===== config.mk =====
export PLATFORM = ihp-sg13g2
export DESIGN_NAME = fbcpu_acc_core
export DESIGN_NICKNAME = d
export VERILOG_FILES = /design/src/rtl/fbcpu_pkg.sv /design/src/rtl/fbcpu_divider.sv /design/src/rtl/fbcpu_acc_core.sv
export SDC_FILE = /design/constraint.sdc
export NUM_CORES = 1
export LEC_CHECK = 0
export BUFFER_PORTS_ARGS = -buffer_cell sg13g2_buf_2
export CELL_PAD_IN_SITES_DETAIL_PLACEMENT = 1
export CELL_PAD_IN_SITES_GLOBAL_PLACEMENT = 2
export CORE_AREA = 35 35 255 258
export DETAILED_ROUTE_END_ITERATION = 12
export DIE_AREA = 0 0 290 293
export GPL_TIMING_DRIVEN = 0
export PLACE_DENSITY_LB_ADDON = 0.1
export SLEW_MARGIN = 0
export SYNTH_ARGS = -nofsm -noshare
export SYNTH_HDL_FRONTEND = slang
export SYNTH_SLANG_ARGS = --single-unit

===== constraint.sdc =====
create_clock -name clk -period 6.16 [get_ports clk]
set_input_delay 0.616 -clock clk [delete_from_list [all_inputs] [get_ports clk]]
set_output_delay 0.616 -clock clk [all_outputs]
set_load 0.02 [all_outputs]

===== src/rtl/fbcpu_pkg.sv =====
// Shared definitions for the FB-CPU accumulator core: opcodes, FSM states, flag bit positions.
package fbcpu_pkg;

  localparam logic [3:0] OP_LOAD  = 4'd0;
  localparam logic [3:0] OP_STORE = 4'd1;
  localparam logic [3:0] OP_ADD   = 4'd2;
  localparam logic [3:0] OP_SUB   = 4'd3;
  localparam logic [3:0] OP_MUL   = 4'd4;
  localparam logic [3:0] OP_DIV   = 4'd5;
  localparam logic [3:0] OP_JMP   = 4'd6;
  localparam logic [3:0] OP_JZ    = 4'd7;
  localparam logic [3:0] OP_NOP   = 4'd8;
  localparam logic [3:0] OP_HALT  = 4'd9;
  localparam logic [3:0] OP_AND   = 4'd10;
  localparam logic [3:0] OP_OR    = 4'd11;
  localparam logic [3:0] OP_LDI   = 4'd12;
  localparam logic [3:0] OP_JN    = 4'd13;

  // Bit positions inside the {C,N,Z} flag register.
  localparam int FLAG_Z = 0;
  localparam int FLAG_N = 1;
  localparam int FLAG_C = 2;

  typedef enum logic [2:0] {
    ST_FETCH = 3'd0,
    ST_IRLD  = 3'd1,
    ST_EXEC  = 3'd2,
    ST_MEM   = 3'd3,
    ST_DIVW  = 3'd4,
    ST_HALT  = 3'd5
  } state_t;

  // Opcodes that read or write the RAM word addressed by the operand field.
  function automatic logic is_mem_op(input logic [3:0] op);
    return (op <= OP_DIV) || (op == OP_AND) || (op == OP_OR);
  endfunction

endpackage


===== src/rtl/fbcpu_divider.sv =====
// Unsigned restoring divider, one quotient bit per clock.
// Handshake: start is sampled only while busy is low; the operands are captured on
// that edge. busy stays high for exactly DATA_W cycles and done pulses high in the
// last of them, with quotient/remainder valid (combinationally) during that cycle
// only. rst drops busy immediately, abandoning any divide in flight.
module fbcpu_divider #(
  parameter int DATA_W = 10
) (
  input  logic              clk,
  input  logic              rst,
  input  logic              start,
  input  logic [DATA_W-1:0] dividend,
  input  logic [DATA_W-1:0] divisor,
  output logic              busy,
  output logic              done,
  output logic [DATA_W-1:0] quotient,
  output logic [DATA_W-1:0] remainder
);

  localparam int CW = $clog2(DATA_W + 1);

  logic              busy_q;
  logic [CW-1:0]     cnt_q;
  logic [DATA_W-1:0] quo_q, rem_q, dvs_q;
  logic [DATA_W:0]   rem_sh, diff;
  logic              q_bit;
  logic [DATA_W-1:0] quo_nx, rem_nx;

  // One restoring step: shift in the next dividend bit, subtract if it fits.
  always_comb begin
    rem_sh = {rem_q, quo_q[DATA_W-1]};
    diff   = rem_sh - {1'b0, dvs_q};
    q_bit  = ~diff[DATA_W];
    rem_nx = q_bit ? diff[DATA_W-1:0] : rem_sh[DATA_W-1:0];
    quo_nx = {quo_q[DATA_W-2:0], q_bit};
  end

  // Iteration registers; the quotient shifts in from the bottom as the dividend shifts out.
  always_ff @(posedge clk) begin
    if (rst) begin
      busy_q <= 1'b0;
      cnt_q  <= '0;
      quo_q  <= '0;
      rem_q  <= '0;
      dvs_q  <= '0;
    end else if (start && !busy_q) begin
      busy_q <= 1'b1;
      cnt_q  <= CW'(DATA_W);
      quo_q  <= dividend;
      rem_q  <= '0;
      dvs_q  <= divisor;
    end else if (busy_q) begin
      quo_q <= quo_nx;
      rem_q <= rem_nx;
      cnt_q <= cnt_q - CW'(1);
      if (cnt_q == CW'(1)) busy_q <= 1'b0;
    end
  end

  assign busy      = busy_q;
  assign done      = busy_q && (cnt_q == CW'(1));
  assign quotient  = quo_nx;
  assign remainder = rem_nx;

endmodule


===== src/rtl/fbcpu_acc_core.sv =====
// FB-CPU accumulator core: fetch / decode / execute FSM over a single-port RAM,
// with Z/N/C flags, an iterative divider and a resumable HALT state.
// DATA_W must be at least ADDR_W+4 so the opcode and operand fields do not overlap.
module fbcpu_acc_core
  import fbcpu_pkg::*;
#(
  parameter int ADDR_W   = 6,
  parameter int DATA_W   = 10,
  parameter int RESET_PC = 0
) (
  input  logic              clk,
  input  logic              rst,
  input  logic              resume,
  input  logic [DATA_W-1:0] MDROut,
  output logic [DATA_W-1:0] MDRIn,
  output logic              RAMWr,
  output logic [ADDR_W-1:0] MAR,
  output logic [ADDR_W-1:0] PC,
  output logic [DATA_W-1:0] ACC,
  output logic [2:0]        flags,
  output logic              halted,
  output logic              div0_err,
  output state_t            dbg_state_o
);

  state_t            state_q, state_d;
  logic [ADDR_W-1:0] pc_q, pc_d;
  logic [DATA_W-1:0] ir_q, ir_d;
  logic [DATA_W-1:0] acc_q, acc_d;
  logic [2:0]        flags_q, flags_d;
  logic              div0_q, div0_d;

  logic [ADDR_W-1:0] mar_c;
  logic              ramwr_c;
  logic [DATA_W-1:0] mdrin_c;
  logic              wr_acc, carry, div_start;

  logic [3:0]          op;
  logic [ADDR_W-1:0]   operand;
  logic [DATA_W-1:0]   imm;
  logic [DATA_W:0]     sum;
  logic [2*DATA_W-1:0] prod;

  logic              div_done;
  logic [DATA_W-1:0] div_quo;
  logic [DATA_W-1:0] div_rem_unused;
  logic              div_busy_unused;

  assign op      = ir_q[DATA_W-1 -: 4];
  assign operand = ir_q[ADDR_W-1:0];
  assign imm     = {4'b0000, ir_q[DATA_W-5:0]};
  assign sum     = {1'b0, acc_q} + {1'b0, MDROut};
  assign prod    = {{DATA_W{1'b0}}, acc_q} * {{DATA_W{1'b0}}, MDROut};

  fbcpu_divider #(.DATA_W(DATA_W)) u_div (
    .clk       (clk),
    .rst       (rst),
    .start     (div_start),
    .dividend  (acc_q),
    .divisor   (MDROut),
    .busy      (div_busy_unused),
    .done      (div_done),
    .quotient  (div_quo),
    .remainder (div_rem_unused)
  );

  // Next-state, datapath updates and RAM strobes; flags follow any ACC write.
  always_comb begin
    state_d   = state_q;
    pc_d      = pc_q;
    ir_d      = ir_q;
    acc_d     = acc_q;
    flags_d   = flags_q;
    div0_d    = div0_q;
    mar_c     = '0;
    ramwr_c   = 1'b0;
    mdrin_c   = '0;
    wr_acc    = 1'b0;
    carry     = 1'b0;
    div_start = 1'b0;
    case (state_q)
      ST_FETCH: begin
        mar_c   = pc_q;
        state_d = ST_IRLD;
      end
      ST_IRLD: begin
        ir_d    = MDROut;
        pc_d    = pc_q + ADDR_W'(1);
        state_d = ST_EXEC;
      end
      ST_EXEC: begin
        state_d = ST_FETCH;
        if (is_mem_op(op)) begin
          mar_c   = operand;
          state_d = ST_MEM;
        end else begin
          case (op)
            OP_JMP:  pc_d = operand;
            OP_JZ:   if (flags_q[FLAG_Z]) pc_d = operand;
            OP_JN:   if (flags_q[FLAG_N]) pc_d = operand;
            OP_LDI:  begin acc_d = imm; wr_acc = 1'b1; end
            OP_HALT: state_d = ST_HALT;
            default: ;
          endcase
        end
      end
      ST_MEM: begin
        state_d = ST_FETCH;
        case (op)
          OP_LOAD:  begin acc_d = MDROut; wr_acc = 1'b1; end
          OP_STORE: begin
            mar_c   = operand;
            ramwr_c = 1'b1;
            mdrin_c = acc_q;
          end
          OP_ADD:   begin acc_d = sum[DATA_W-1:0]; carry = sum[DATA_W]; wr_acc = 1'b1; end
          OP_SUB:   begin acc_d = acc_q - MDROut; carry = (acc_q < MDROut); wr_acc = 1'b1; end
          OP_MUL:   begin acc_d = prod[DATA_W-1:0]; carry = |prod[2*DATA_W-1:DATA_W]; wr_acc = 1'b1; end
          OP_AND:   begin acc_d = acc_q & MDROut; wr_acc = 1'b1; end
          OP_OR:    begin acc_d = acc_q | MDROut; wr_acc = 1'b1; end
          OP_DIV: begin
            if (MDROut == '0) begin
              acc_d  = '1;
              carry  = 1'b1;
              wr_acc = 1'b1;
              div0_d = 1'b1;
            end else begin
              div_start = 1'b1;
              state_d   = ST_DIVW;
            end
          end
          default: ;
        endcase
      end
      ST_DIVW: begin
        if (div_done) begin
          acc_d   = div_quo;
          wr_acc  = 1'b1;
          state_d = ST_FETCH;
        end
      end
      ST_HALT: begin
        if (resume) state_d = ST_FETCH;
      end
      default: state_d = ST_FETCH;
    endcase
    if (wr_acc) begin
      flags_d[FLAG_Z] = (acc_d == '0);
      flags_d[FLAG_N] = acc_d[DATA_W-1];
      flags_d[FLAG_C] = carry;
    end
  end

  // Architectural state registers with synchronous reset.
  always_ff @(posedge clk) begin
    if (rst) begin
      state_q <= ST_FETCH;
      pc_q    <= ADDR_W'(RESET_PC);
      ir_q    <= '0;
      acc_q   <= '0;
      flags_q <= '0;
      div0_q  <= 1'b0;
    end else begin
      state_q <= state_d;
      pc_q    <= pc_d;
      ir_q    <= ir_d;
      acc_q   <= acc_d;
      flags_q <= flags_d;
      div0_q  <= div0_d;
    end
  end

  // RAM strobes are forced quiet while reset is held.
  assign MAR         = rst ? '0 : mar_c;
  assign RAMWr       = rst ? 1'b0 : ramwr_c;
  assign MDRIn       = rst ? '0 : mdrin_c;
  assign PC          = pc_q;
  assign ACC         = acc_q;
  assign flags       = flags_q;
  assign halted      = (state_q == ST_HALT);
  assign div0_err    = div0_q;
  assign dbg_state_o = state_q;

endmodule


==> flow_results.org, run 1 <==
** Drt
- The first TritonRoute pass finished after 5 iterations.
- Mean number of vias per cell :: 6.419
- After detailed routing, the average wire length per cell comes to 32.23 µm.
- Vias :: 11950
- After the first detailed-routing iteration, the DRC count stood at 698.
- Detailed-routing wirelength on Metal2 :: 30440 µm
- WL Metal3 :: 26790 µm
- Total detailed-routing wirelength :: 60020 µm
- After detailed routing, the number of remaining DRC violations is 0.
- Antenna violation net count after detailed routing :: 0
- Routed length on Metal4 :: 2719 µm

** Place
- Setup WS pre-CTS :: 1386 ps
- The wire-length estimate of the detail-placed layout is 50210 µm.
- Including well taps, the total number of placed cells is 1833.
- RePlAce Congestion :: 0.4837
- Placement-stage cell area :: 0.02028 mm²
- The count of buffers added on input and output ports is 44.

** Die
- In this run the count of I/O pins placed on the die edge is 54.
- Area of the die :: 0.08497 mm²
- The floorplan step set the die width to 290 µm.
- Standard-cell row count :: 58
- Initial core utilization :: 0.3873
- Area of the core :: 0.04820 mm²
- In this run the vertical extent of the chip is 293 µm.
- The flow inserted 0 tap cells.

** Clocking
- TritonCTS Buffers :: 17
- Clock tree synthesis selected as its root buffer the cell sg13g2_buf_8.
- Buffers added to address setup during post-CTS repair amount to 0.
- Clock latency on the worst-skew pair, taken at its later pin, is 310 ps.
- Sink count of the clock tree :: 68
- CTS tree :: done
- Clock-pin slew was measured on the worst setup and hold paths at 30 ps.
- Buffers inserted to repair hold after CTS numbered 0.
- After clock tree synthesis, the repair step resized 0 gates.
- Number of buffers on the longest clock path :: 2
- CTS H-Tree Depth :: 4

** Run
- Max-cap violations in this run came to 0.

** Synth
- Register area share after synthesis :: 0.1785
- Post-synthesis cell count :: 1622
- Top post-synthesis cells by count :: sg13g2_nand2_1, sg13g2_nor2_1, sg13g2_o21ai_1
- Top-area cell type share of the netlist area :: 0.1785
- Synth area leader :: sg13g2_dfrbpq_1
- The synthesized netlist occupies a cell area of 0.01867 mm².
- In the post-synthesis netlist, the biggest area contributors are sg13g2_dfrbpq_1, sg13g2_xnor2_1, sg13g2_nand2_1.
- After synthesis the netlist holds a flip-flop and latch count of 68.
- Most common cell in the synthesized netlist :: sg13g2_nand2_1
- Counting distinct cell types in the post-synthesis netlist gives 37.
- Average cell area after synthesis :: 11.51 µm²
- Synthesis Warnings :: 1
- In the synthesized netlist the dominant register cell turns out to be sg13g2_dfrbpq_1.

** Cells and area
- Ant diodes :: 0
- In the final layout, flip-flops and latches occupy 0.003331 mm².
- Filler cell count in the final layout :: 3757
- Share of post-route cells with drive strength above 1 :: 0.07680
- The net count of the finished layout is 1865.
- After the flow finishes, the layout carries non-filler instances totaling 1862.
- Summing all non-filler instances in the final layout gives an area of 0.02109 mm².
- Relative to the synthesized area, the layout overhead comes to 13.00%.
- Summing all multi-input logic gate instances after layout gives 0.01321 mm².
- Final Util :: 0.4376

** Worst setup path
- CP endpoint kind :: flop
- On the critical path the largest part of the delay comes from buffers and inverters.
- Most used cell, CP :: sg13g2_buf_1
- On the worst path, the slowest cell contributes a delay of 260 ps.
- The slowest stage of the critical path is the sg13g2_buf_1 cell.
- The critical path in this run is classified as in -> reg.
- Maximum fanout encountered on the critical timing path :: 8
- STA classifies the critical path startpoint as a primary input.
- Together, buffers and inverters on the worst path number 12.
- WP data arrival :: 4600 ps
- Critical Path RT :: 6340 ps

** Power and ir drop
- Power spread over the standard cell area amounts to 96.88 mW/mm².
- In this run the static leakage power is 1590 nW.
- Pwr Total :: 2.044 mW
- Worst vdd rail ir drop :: 4610 µV

** Timing
- Number of max-fanout violations in the final report :: 1
- In the post-route analysis, the smallest setup slack over all paths is 1742 ps.
- Hold Fails Final Rpt :: 0
- Slew of the pin with the lowest slew margin :: 648.5 ps
- Number of pins with negative max-slew slack in the final report :: 0
- Max transition margin :: 0.7414
- Hold is met by 292.8 ps.
- Highest Clock Rate :: 226.4 MHz
- Setup_tns :: 0 ps
- Post-route clock skew :: 19.45 ps
- Unrepaired setup endpoints after global routing :: no
- Dividing the final minimum period by the clock period gives 0.7172.
- The clock period could shrink to 4418 ps.
- Final setup violation count :: 0

** Global route
- Entering global routing, the biggest net connects 17 pins.
- Aggregate global routing overflow :: 0
- The first global-routing pass estimated 89160 µm of wire.
- The initial antenna violation count is 1.
- The number of global-route vias before repair is 12010.
- For this run, the total global-route usage over all layers was measured as 0.09064.

** Status
- Outcome :: finished, violations left
- The checks that failed: max-fanout violations.

** Worst hold path
- Worst hold path class :: reg -> reg
-- final timing paths --
check        cells after the start            from  slack (ps)        endpoint
max                             26       MDROut[3]        1740        flags[2]
min                              2  u_div.dvs_q[3]         290  u_div.dvs_q[3]
max reg2reg                     23          ACC[2]        1890        flags[2]
min reg2reg                      2  u_div.dvs_q[3]         290  u_div.dvs_q[3]
-- kinds of logic after synthesis --
| family | count (synthesis) | synth area share |
|---|---|---|
| AO/OA/AOI/OAI | 395 | 0.2200 |
| XOR/XNOR | 187 | 0.1454 |
| buffers and inverters | 245 | 0.1134 |
| flip-flops | 68 | 0.1785 |
| multiplexers | 19 | 0.01847 |
| other | 1 | 0.0003889 |
| AND/OR/NAND/NOR | 707 | 0.3239 |
-- area by class of cell --
class                   count  share of cell area
inverters                  55             0.01437
clock inverters            12            0.003097
plain buffers             190             0.08594
repair buffers            144             0.05333
clock buffers              17             0.03553
multi-input cells        1308              0.6264
flip-flops and latches     68              0.1579
tie cells                  68             0.02340
-- cells in the final DEF (no fill, tap or decap), types with 65 or more instances in the layout --
cell type	instances
sg13g2_nand2_1	235
sg13g2_buf_1	223
sg13g2_nor2_1	136
sg13g2_o21ai_1	135
sg13g2_xnor2_1	128
sg13g2_a21oi_1	108
sg13g2_buf_2	76
sg13g2_dfrbpq_1	68
sg13g2_tiehi	68
sg13g2_inv_1	65
sg13g2_a22oi_1	65
-- layer usage --
layer	vias to the layer above	GRT usage	share of wire
Metal1	5940	-	-
Metal2	5656	0.2235	0.51
Metal4	6	0.002649	0.045
Metal3	350	0.1447	0.45
Metal5	-	0	0.0011
-- registers in the layout, indices dropped and copies added (netlist names) --
register,count
u_div.quo_q,10
u_div.dvs_q,10
u_div.rem_q,10
dbg_state_o,3
u_div.cnt_q,4
div0_err,1
PC,6
ir_q,10
ACC,10
flags,3
u_div.busy,1
-- power breakdown --
part           switching (mW)  internal [mW]  total, mW
clock                   0.180          0.394      0.576
sequential             0.0168          0.648      0.665
combinational           0.506          0.297      0.803
total                   0.703           1.34       2.04
-- tightest hold or removal path: stages (launching register included) --
cell             delay (ps)
sg13g2_dfrbpq_1         170
sg13g2_nand2_1           30
sg13g2_a21oi_1           50
Note: power is estimated with default switching activity, not from simulation.
==> run 2, diff against run 1 <==
--- a/config.mk
+++ b/config.mk
@@ -8,9 +8,9 @@
 export BUFFER_PORTS_ARGS = -buffer_cell sg13g2_buf_2
 export CELL_PAD_IN_SITES_DETAIL_PLACEMENT = 1
 export CELL_PAD_IN_SITES_GLOBAL_PLACEMENT = 2
-export CORE_AREA = 35 35 255 258
+export CORE_AREA = 35 35 264 267
 export DETAILED_ROUTE_END_ITERATION = 12
-export DIE_AREA = 0 0 290 293
+export DIE_AREA = 0 0 299 302
 export GPL_TIMING_DRIVEN = 0
 export PLACE_DENSITY_LB_ADDON = 0.1
 export SLEW_MARGIN = 0
==> constraint.sdc (replaced) <==
create_clock -name clk -period 3.9 [get_ports clk]
set_input_delay 0.39 -clock clk [delete_from_list [all_inputs] [get_ports clk]]
set_output_delay 0.39 -clock clk [all_outputs]
set_load 0.02 [all_outputs]
==> run 2 against run 1 <==
The run still ends with max-fanout violations unresolved. First-iteration DRC count grew 8.9%. Via count decreased by 0.15%. Clock power rose by 60%. Die area up 6.3%. Hold slack improved by 8.6 ps. Clock-buffer cell count stayed put. Sequential share of layout area down 0.22 points. Power grew 61%. Cell count up 1.1%. Critical path depth shrank 4. Sequential power grew 58%. Critical endpoint unchanged. Largest cell class unchanged. Largest power group unchanged.
==> flow_results.org, run 2 (synthesis gave the netlist of run 1 again) <==
** Power and ir drop
- The net switching fraction of the power is 0.3479 (+0.004047).
- The worst-case vdd ir drop came to 6000 µV (+30%).
- The part of the power in the clock network is 0.282 (about the same).
- Logic pwr share :: 0.398 (+0.005)
- The leakage power is 1810 nW (+14%).
- The cell-internal power is 2.137 mW (+60%).
- Part of the total power dissipated in sequential elements :: 0.320 (-0.005)
- The power density over the cells was 153.3 mW/mm² (+58%).
- Switching power :: 1.141 mW (+62%)

** Drt
- Number of violations reported at the end of detailed-routing iteration 0 :: 760 (+8.9%)
- The post-route DRC violation count is 0 (unchanged).
- Antenna violation net count after detailed routing :: 0 (unchanged)
- Avg WL per Cell :: 32.46 µm (+0.69%)
- The final wirelength is 61110 µm (+1.8%).
- First-pass DRT Iterations :: 5 (unchanged)
- Mean number of vias per cell :: 6.338 (-1.3%)
- The total number of vias was 11930 (-0.15%).

** Clocking
- Clock root buffer :: sg13g2_buf_8
- CTS H-Tree Depth :: 4 (unchanged)
- TritonCTS Buffers :: 17 (unchanged)
- Post-CTS Hold Fix Bufs :: 0 (unchanged)
- Number of buffers on the longest clock path :: 2 (unchanged)
- TritonCTS built the clock tree.
- Clock latency reported for the late side of the worst-skew pair :: 300 ps (about the same)
- The clock-pin slew reported for the worst setup and hold paths after clock tree synthesis is 30 ps (about the same).
- Sink count of the clock tree :: 68 (unchanged)

** Timing
- The pin slew with the least headroom to its limit is 679.5 ps (+30.95 ps).
- The remaining max-slew budget at the tightest pin was 0.7290 (-0.01234).
- Static timing analysis puts the maximum clock frequency at 270.3 MHz.
- In the finished design, the share of the clock period the worst path needs comes to 0.9485.
- Number of max-fanout violations in the final report :: 1 (unchanged)
- The max-slew violation count came to 0 (unchanged).
- Shortest clock period the worst path allows after layout :: 3699 ps
- Final hold slack :: 301.4 ps (+8.592 ps)
- The post-route setup TNS was 0 ps (unchanged).
- Unrepaired setup endpoints after global routing :: no
- Hold Fails Final Rpt :: 0 (unchanged)
- The setup slack of the critical path after layout came to 201.0 ps (-1541 ps).
- Final setup violation count :: 0 (unchanged)
- The largest clock skew in the final design came to 11.40 ps (-8.045 ps).

** Place
- The count of port buffers added during placement is 44 (unchanged).
- The total half-perimeter wirelength after legalization and detailed placement came to 51160 µm (+1.9%).
- RePlAce Congestion :: 0.4822 (-0.31%)
- Setup WS pre-CTS :: -631.0 ps (-2017 ps)

** Cells and area
- The share of post-route cells with drive strength above 1 came to 0.09506 (+0.01826).
- The library cell used most frequently in the layout, excluding fill and tap cells, is sg13g2_nand2_1.
- Ant diodes :: 0 (unchanged)
- The number of filler cells placed in the layout was 4049 (+7.8%).
- The multi-input logic area came to 0.01326 mm² (+0.33%).
- The area growth from synthesis to layout is 14.60%.
- The area taken by flip-flops and latches was 0.003331 mm² (unchanged).
- # nets final :: 1886 (+1.1%)
- Final Util :: 0.4120 (-0.02567)
- Leading cell types in the layout, fill and taps excluded :: sg13g2_nand2_1, sg13g2_buf_1, sg13g2_o21ai_1, sg13g2_nor2_1, sg13g2_xnor2_1

** Worst setup path
- WP data arrival :: 3880 ps (-720 ps)
- The reg2reg setup slack is 200 ps (-1690 ps).
- Kind of critical path :: in -> reg
- The largest fanout on the critical path is 8 (unchanged).
- Startpoint Class :: primary input
- Critical Path RT :: 4080 ps (-2260 ps)
- CP endpoint kind :: flop

** Die
- The top-level I/O count is 54 (unchanged).
- X dimension of the die :: 299 µm (+3.1%)
- Standard-cell row count :: 60 (+3.4%)
- The placeable core region came to 0.05193 mm² (+7.7%).
- Initial core utilization :: 0.3595 (-0.02782)
- Well tap count :: 0 (unchanged)
- Overall die height :: 302 µm (+3.1%)
- The die footprint is 0.09030 mm² (+6.3%).

** Global route
- The global-route total usage across every layer was 0.08755 (-0.003095).
- The global-route track usage on Metal4 was 0.002879 (+0.0002304).
- Largest net degree at the start of global routing :: 17 (unchanged)
- Initial antenna violation count :: 0 (-1)
- First-pass GRT wire length :: 90600 µm (+1.6%)
- The total overflow reported by the global router was 0 (unchanged).
- The global routing usage on Metal2 came to 0.2120 (-0.01152).
- The number of global-route vias before repair came to 12210 (+1.7%).
- The Metal3 global-route usage is 0.1425 (-0.002140).
- After global routing, the most crowded layer is Metal2.

** Status
- Violations in the final reports :: max-fanout violations
- Outcome :: finished, violations left

** Worst hold path
- Worst hold path class :: reg -> reg

** Run
- The reported max-cap violation count came to 0 (unchanged).
## run 2: cell types whose count changed in the layout (fill, tap and decap cells not counted), sizes merged
| cell | delta |
|---|---|
| buf | +21 |
## run 2: power by group through the flow
stage                     registers [mW]  logic (mW)  clock network [mW]
after detailed placement            1.06        1.26                   0
after global placement              1.06        1.19                   0
final                               1.05        1.31               0.924
after global routing                1.05        1.43               0.973
after CTS                           1.05        1.28               0.941
after floorplan                     1.07       0.865                   0
## run 2: worst paths after layout
path | startpoint | to | cells past startpoint
worst max-delay path | MDROut[5] | flags[2] | 22
worst min-delay path | u_div.dvs_q[7] | u_div.dvs_q[7] | 2
worst max register to register | ACC[2] | flags[2] | 25
worst min register to register | u_div.dvs_q[7] | u_div.dvs_q[7] | 2
## run 2: through the flow
step,total power [mW],cell area [µm²],cells
floorplan,1.930,19150,1689
global placement,2.250,19550,1733
detailed placement,2.321,20280,1833
CTS,3.270,21220,1872
global route,3.461,21390,1883
finish,3.280,21390,1883
## run 2: routing by layer
metal	vias up	wire length (µm)
Metal3	292	27290
Metal4	8	2423
Metal5	-	97
Metal1	5986	-
Metal2	5648	31300
## run 2: final cells by class
class                   instances  share of cell area
clock buffers                  17             0.03503
plain buffers                 190             0.08541
tie cells                      68             0.02307
inverters                      55             0.01425
flip-flops and latches         68              0.1557
repair buffers                165             0.06378
multi-input cells            1308              0.6197
clock inverters                12            0.003053
## run 2: worst max-delay path, cell delays in order
cell	delay [ps]
sg13g2_buf_2	90
sg13g2_buf_4	110
sg13g2_buf_1	200
sg13g2_buf_2	150
sg13g2_buf_1	190
sg13g2_buf_1	260
sg13g2_buf_1	250
sg13g2_nand4_1	190
sg13g2_a21o_1	160
sg13g2_a221oi_1	150
sg13g2_xnor2_1	160
sg13g2_xnor2_1	120
sg13g2_buf_2	130
sg13g2_a221oi_1	120
sg13g2_buf_8	120
sg13g2_or3_1	140
sg13g2_a21oi_2	130
sg13g2_nand2_2	120
sg13g2_a221oi_1	200
sg13g2_mux2_1	210
sg13g2_nor4_2	190
sg13g2_a21oi_2	80
## run 2: timing repair
item | 4_1_cts | 5_1_grt
resized for setup | 10 | 21
cloned | 0 | 0
setup buffers | 10 | 11
setup endpoints to repair | 5 | 2
pin swaps | 6 | 10
==> run 3, diff against run 2 <==
--- a/config.mk
+++ b/config.mk
@@ -5,12 +5,12 @@
 export SDC_FILE = /design/constraint.sdc
 export NUM_CORES = 1
 export LEC_CHECK = 0
-export BUFFER_PORTS_ARGS = -buffer_cell sg13g2_buf_2
 export CELL_PAD_IN_SITES_DETAIL_PLACEMENT = 1
 export CELL_PAD_IN_SITES_GLOBAL_PLACEMENT = 2
-export CORE_AREA = 35 35 264 267
+export CORE_AREA = 35 35 261 264
 export DETAILED_ROUTE_END_ITERATION = 12
-export DIE_AREA = 0 0 299 302
+export DIE_AREA = 0 0 296 299
+export DONT_BUFFER_PORTS = 1
 export GPL_TIMING_DRIVEN = 0
 export PLACE_DENSITY_LB_ADDON = 0.1
 export SLEW_MARGIN = 0
==> run 3 against run 2 <==
The flow still finishes with violations (max-fanout violations). Critical path depth grew 3. First-iteration DRC count shrank 16%. Via count shrank 0.18%. Cell count shrank 2.1%. Global-route usage shrank 0.056 points. Sequential share of layout area grew 0.32 points. Clock skew grew 13 ps. Hold slack lost 1.9 ps. Sequential power is essentially flat.
==> flow_results.org, run 3 (synthesis gave the netlist of run 1 again) <==
** Worst setup path
- Kind of critical path :: reg -> reg
- Startpoint Class :: flop
- The endpoint arrival time on the critical path was 3950 ps (+70 ps).
- Critical Path RT :: 4090 ps (about the same)
- The worst setup path is captured at a flop.
- The number of cells on the worst reg-to-reg path came to 25 (unchanged).
- The largest fanout on the critical path is 8 (unchanged).

** Clocking
- TritonCTS built the clock tree.
- TritonCTS Buffers :: 17 (unchanged)
- The clock-pin slew reported for the worst setup and hold paths after clock tree synthesis is 30 ps (about the same).
- The total clock sinks was 68 (unchanged).
- Post-CTS Hold Fix Bufs :: 0 (unchanged)
- Clock latency reported for the late side of the worst-skew pair :: 310 ps (about the same)
- The tree is rooted in a sg13g2_buf_8.
- Number of buffers on the longest clock path :: 2 (unchanged)
- CTS H-Tree Depth :: 4 (unchanged)

** Power and ir drop
- The leakage power is 1741 nW (-3.8%).
- Part of the total power dissipated in sequential elements :: 0.332 (+0.012)
- Pwr Total :: 3.243 mW (-1.1%)
- Switching power :: 1.129 mW (-1.1%)
- The power density over the cells is 154.7 mW/mm² (+0.85%).
- Clock power share :: 0.285 (+0.003)
- Net switching fraction of the power :: 0.3482 (about the same)
- Logic pwr share :: 0.383 (-0.015)
- The worst-case vdd ir drop was 6374 µV (+6.2%).
- The cell-internal power is 2.112 mW (-1.2%).

** Drt
- Vias :: 11910 (-0.18%)
- The number of optimization iterations in the first detailed-route pass was 4 (-1).
- The count of antenna-violating nets left after detailed routing was 0 (unchanged).
- The mean routed wirelength per cell is 32.70 µm (+0.76%).
- The vias per cell is 6.463 (+2.0%).
- Total detailed-routing wirelength :: 60270 µm (-1.4%)
- Number of violations reported at the end of detailed-routing iteration 0 :: 642 (-16%)
- The post-route DRC violation count is 0 (unchanged).

** Die
- The horizontal die dimension is 296 µm (-1.0%).
- The top-level I/O count was 54 (unchanged).
- The placeable core region is 0.05031 mm² (-3.1%).
- Standard-cell row count :: 59 (-1.7%)
- The die footprint was 0.08850 mm² (-2.0%).
- The die extent in y is 299 µm (-0.99%).
- The tap cell count is 0 (unchanged).
- The initial core utilization is 0.3710 (+0.01154).

** Timing
- The worst hold slack after final layout was 299.5 ps (-1.870 ps).
- The max-fanout violation count was 1 (unchanged).
- Slew of the pin with the lowest slew margin :: 735.7 ps (+56.20 ps)
- Period Utilization, post-route :: 0.9657 (+0.01720)
- The post-layout minimum cycle time is 3766 ps (+67.07 ps).
- The maximum achievable frequency was 265.5 MHz (-1.8%).
- Post-route clock skew :: 24.15 ps (+12.74 ps)
- Hold Fails Final Rpt :: 0 (unchanged)
- Max transition margin :: 0.7066 (-0.02242)
- Fin worst setup slack :: 133.9 ps (-67.07 ps)
- The max-slew violation count came to 0 (unchanged).
- The total of endpoints with negative setup slack in the final report is 0 (unchanged).

** Global route
- The total overflow reported by the global router came to 0 (unchanged).
- The global-route total usage across every layer was 0.08699 (-0.0005558).
- The first-pass GRT wire length was 89010 µm (-1.8%).
- Initial antenna violation count :: 1 (+1)
- The number of global-route vias before repair is 11900 (-2.6%).
- Largest net degree at the start of global routing :: 17 (unchanged)

** Status
- Violations in the final reports :: max-fanout violations
- The flow ran to the end, but the final reports show violations.

** Place
- The routability-driven placement congestion ratio was 0.4866 (+0.91%).
- The count of port buffers added during placement came to 0 (-100%).
- The total half-perimeter wirelength after legalization and detailed placement is 50300 µm (-1.7%).
- Cell Count Post-Placement :: 1789 (-2.4%)
- Setup WS pre-CTS :: -541.3 ps (+89.66 ps)
- The placement-stage cell area was 0.01988 mm² (-2.0%).

** Cells and area
- Area of all placed cells without fillers :: 0.02097 mm² (-2.0%)
- Filler cell count in the final layout :: 3908 (-3.5%)
- The area growth from synthesis to layout is 12.33%.
- # nets final :: 1846 (-2.1%)
- The non-filler instance count after layout is 1843 (-2.1%).
- The share of post-route cells with drive strength above 1 came to 0.07108 (-0.02398).
- The number of inserted diodes is 0 (unchanged).
- Leading cell types in the layout, fill and taps excluded :: sg13g2_nand2_1, sg13g2_buf_1, sg13g2_nor2_1, sg13g2_o21ai_1, sg13g2_xnor2_1
- Leaving out fill and tap cells, the most frequent cell in the layout is sg13g2_nand2_1.

** Run
- Number of maximum-capacitance constraint violations :: 0 (unchanged)

** Worst hold path
- The hold path depth was 2 (unchanged).
- Worst hold path class :: reg -> reg
## run 3: cell count changes in the layout (fill, tap and decap cells not counted), sizes merged
cell,before,now
buf,372,332
## run 3: worst paths after layout
kind / start / slack, ps / end
max: ACC[2] / 130 / flags[2]
min: u_div.dvs_q[5] / 300 / u_div.dvs_q[5]
max reg2reg: ACC[2] / 130 / flags[2]
min reg2reg: u_div.dvs_q[5] / 300 / u_div.dvs_q[5]
## run 3: worst max-delay path, stage by stage (launching register included)
cell             delay [ps]
sg13g2_dfrbpq_1         260
sg13g2_buf_8            120
sg13g2_buf_16            70
sg13g2_buf_2            160
sg13g2_buf_8            120
sg13g2_buf_2            160
sg13g2_buf_2            140
sg13g2_buf_2            160
sg13g2_a22oi_1           90
sg13g2_o21ai_1          150
sg13g2_inv_1            120
sg13g2_xnor2_1          130
sg13g2_xnor2_1          130
sg13g2_nand2b_1         190
sg13g2_xnor2_1          150
sg13g2_xnor2_1          100
sg13g2_buf_2            140
sg13g2_a221oi_1          90
sg13g2_buf_2            130
sg13g2_or3_1            150
sg13g2_a21oi_2          150
sg13g2_nand2_2          120
sg13g2_a221oi_1         190
sg13g2_mux2_1           210
sg13g2_nor4_2           160
sg13g2_a21oi_2           80
## run 3: power by group through the flow
| stage | Clock [mW] | Combinational, mW | Sequential, mW |
|---|---|---|---|
| global route | 0.974 | 1.36 | 1.08 |
| detailed placement | 0 | 1.20 | 1.09 |
| CTS | 0.940 | 1.22 | 1.08 |
| finish | 0.925 | 1.24 | 1.08 |
| floorplan | 0 | 0.865 | 1.07 |
| global placement | 0 | 1.14 | 1.09 |
## run 3: layout make-up
cell class	count	area, µm²	share of cell area
multi-input cells	1308	13240	0.6315
flip-flops and latches	68	3331	0.1589
plain buffers	190	1814	0.08654
repair buffers	125	968.9	0.04621
clock buffers	17	749.3	0.03574
tie cells	68	493.5	0.02354
inverters	55	303.0	0.01445
clock inverters	12	65.32	0.003115
## run 3: what timing repair did
item | 4_1_cts | 5_1_grt
pin swaps | 6 | 12
resized for setup | 8 | 16
cloned | 0 | 0
setup buffers | 8 | 17
endpoints found under the setup margin | 4 | 4
## run 3: through the flow
step	TNS [ps]	util
after floorplan	0	-
after global placement	0	0.3807
after detailed placement	-715.5	0.3951
after CTS	0	0.4130
after global routing	-11.94	0.4167
final	0	0.4167
## run 3: per-layer routing
metal / wire (µm) / global-route usage / share of wire / vias to the layer above
Metal2: 30900 / 0.2116 / 0.51 / 5680
Metal5: 44 / 0 / 0.00073 / -
Metal1: - / - / - / 5912
Metal3: 27390 / 0.1431 / 0.45 / 314
Metal4: 1942 / 0.00004771 / 0.032 / 6
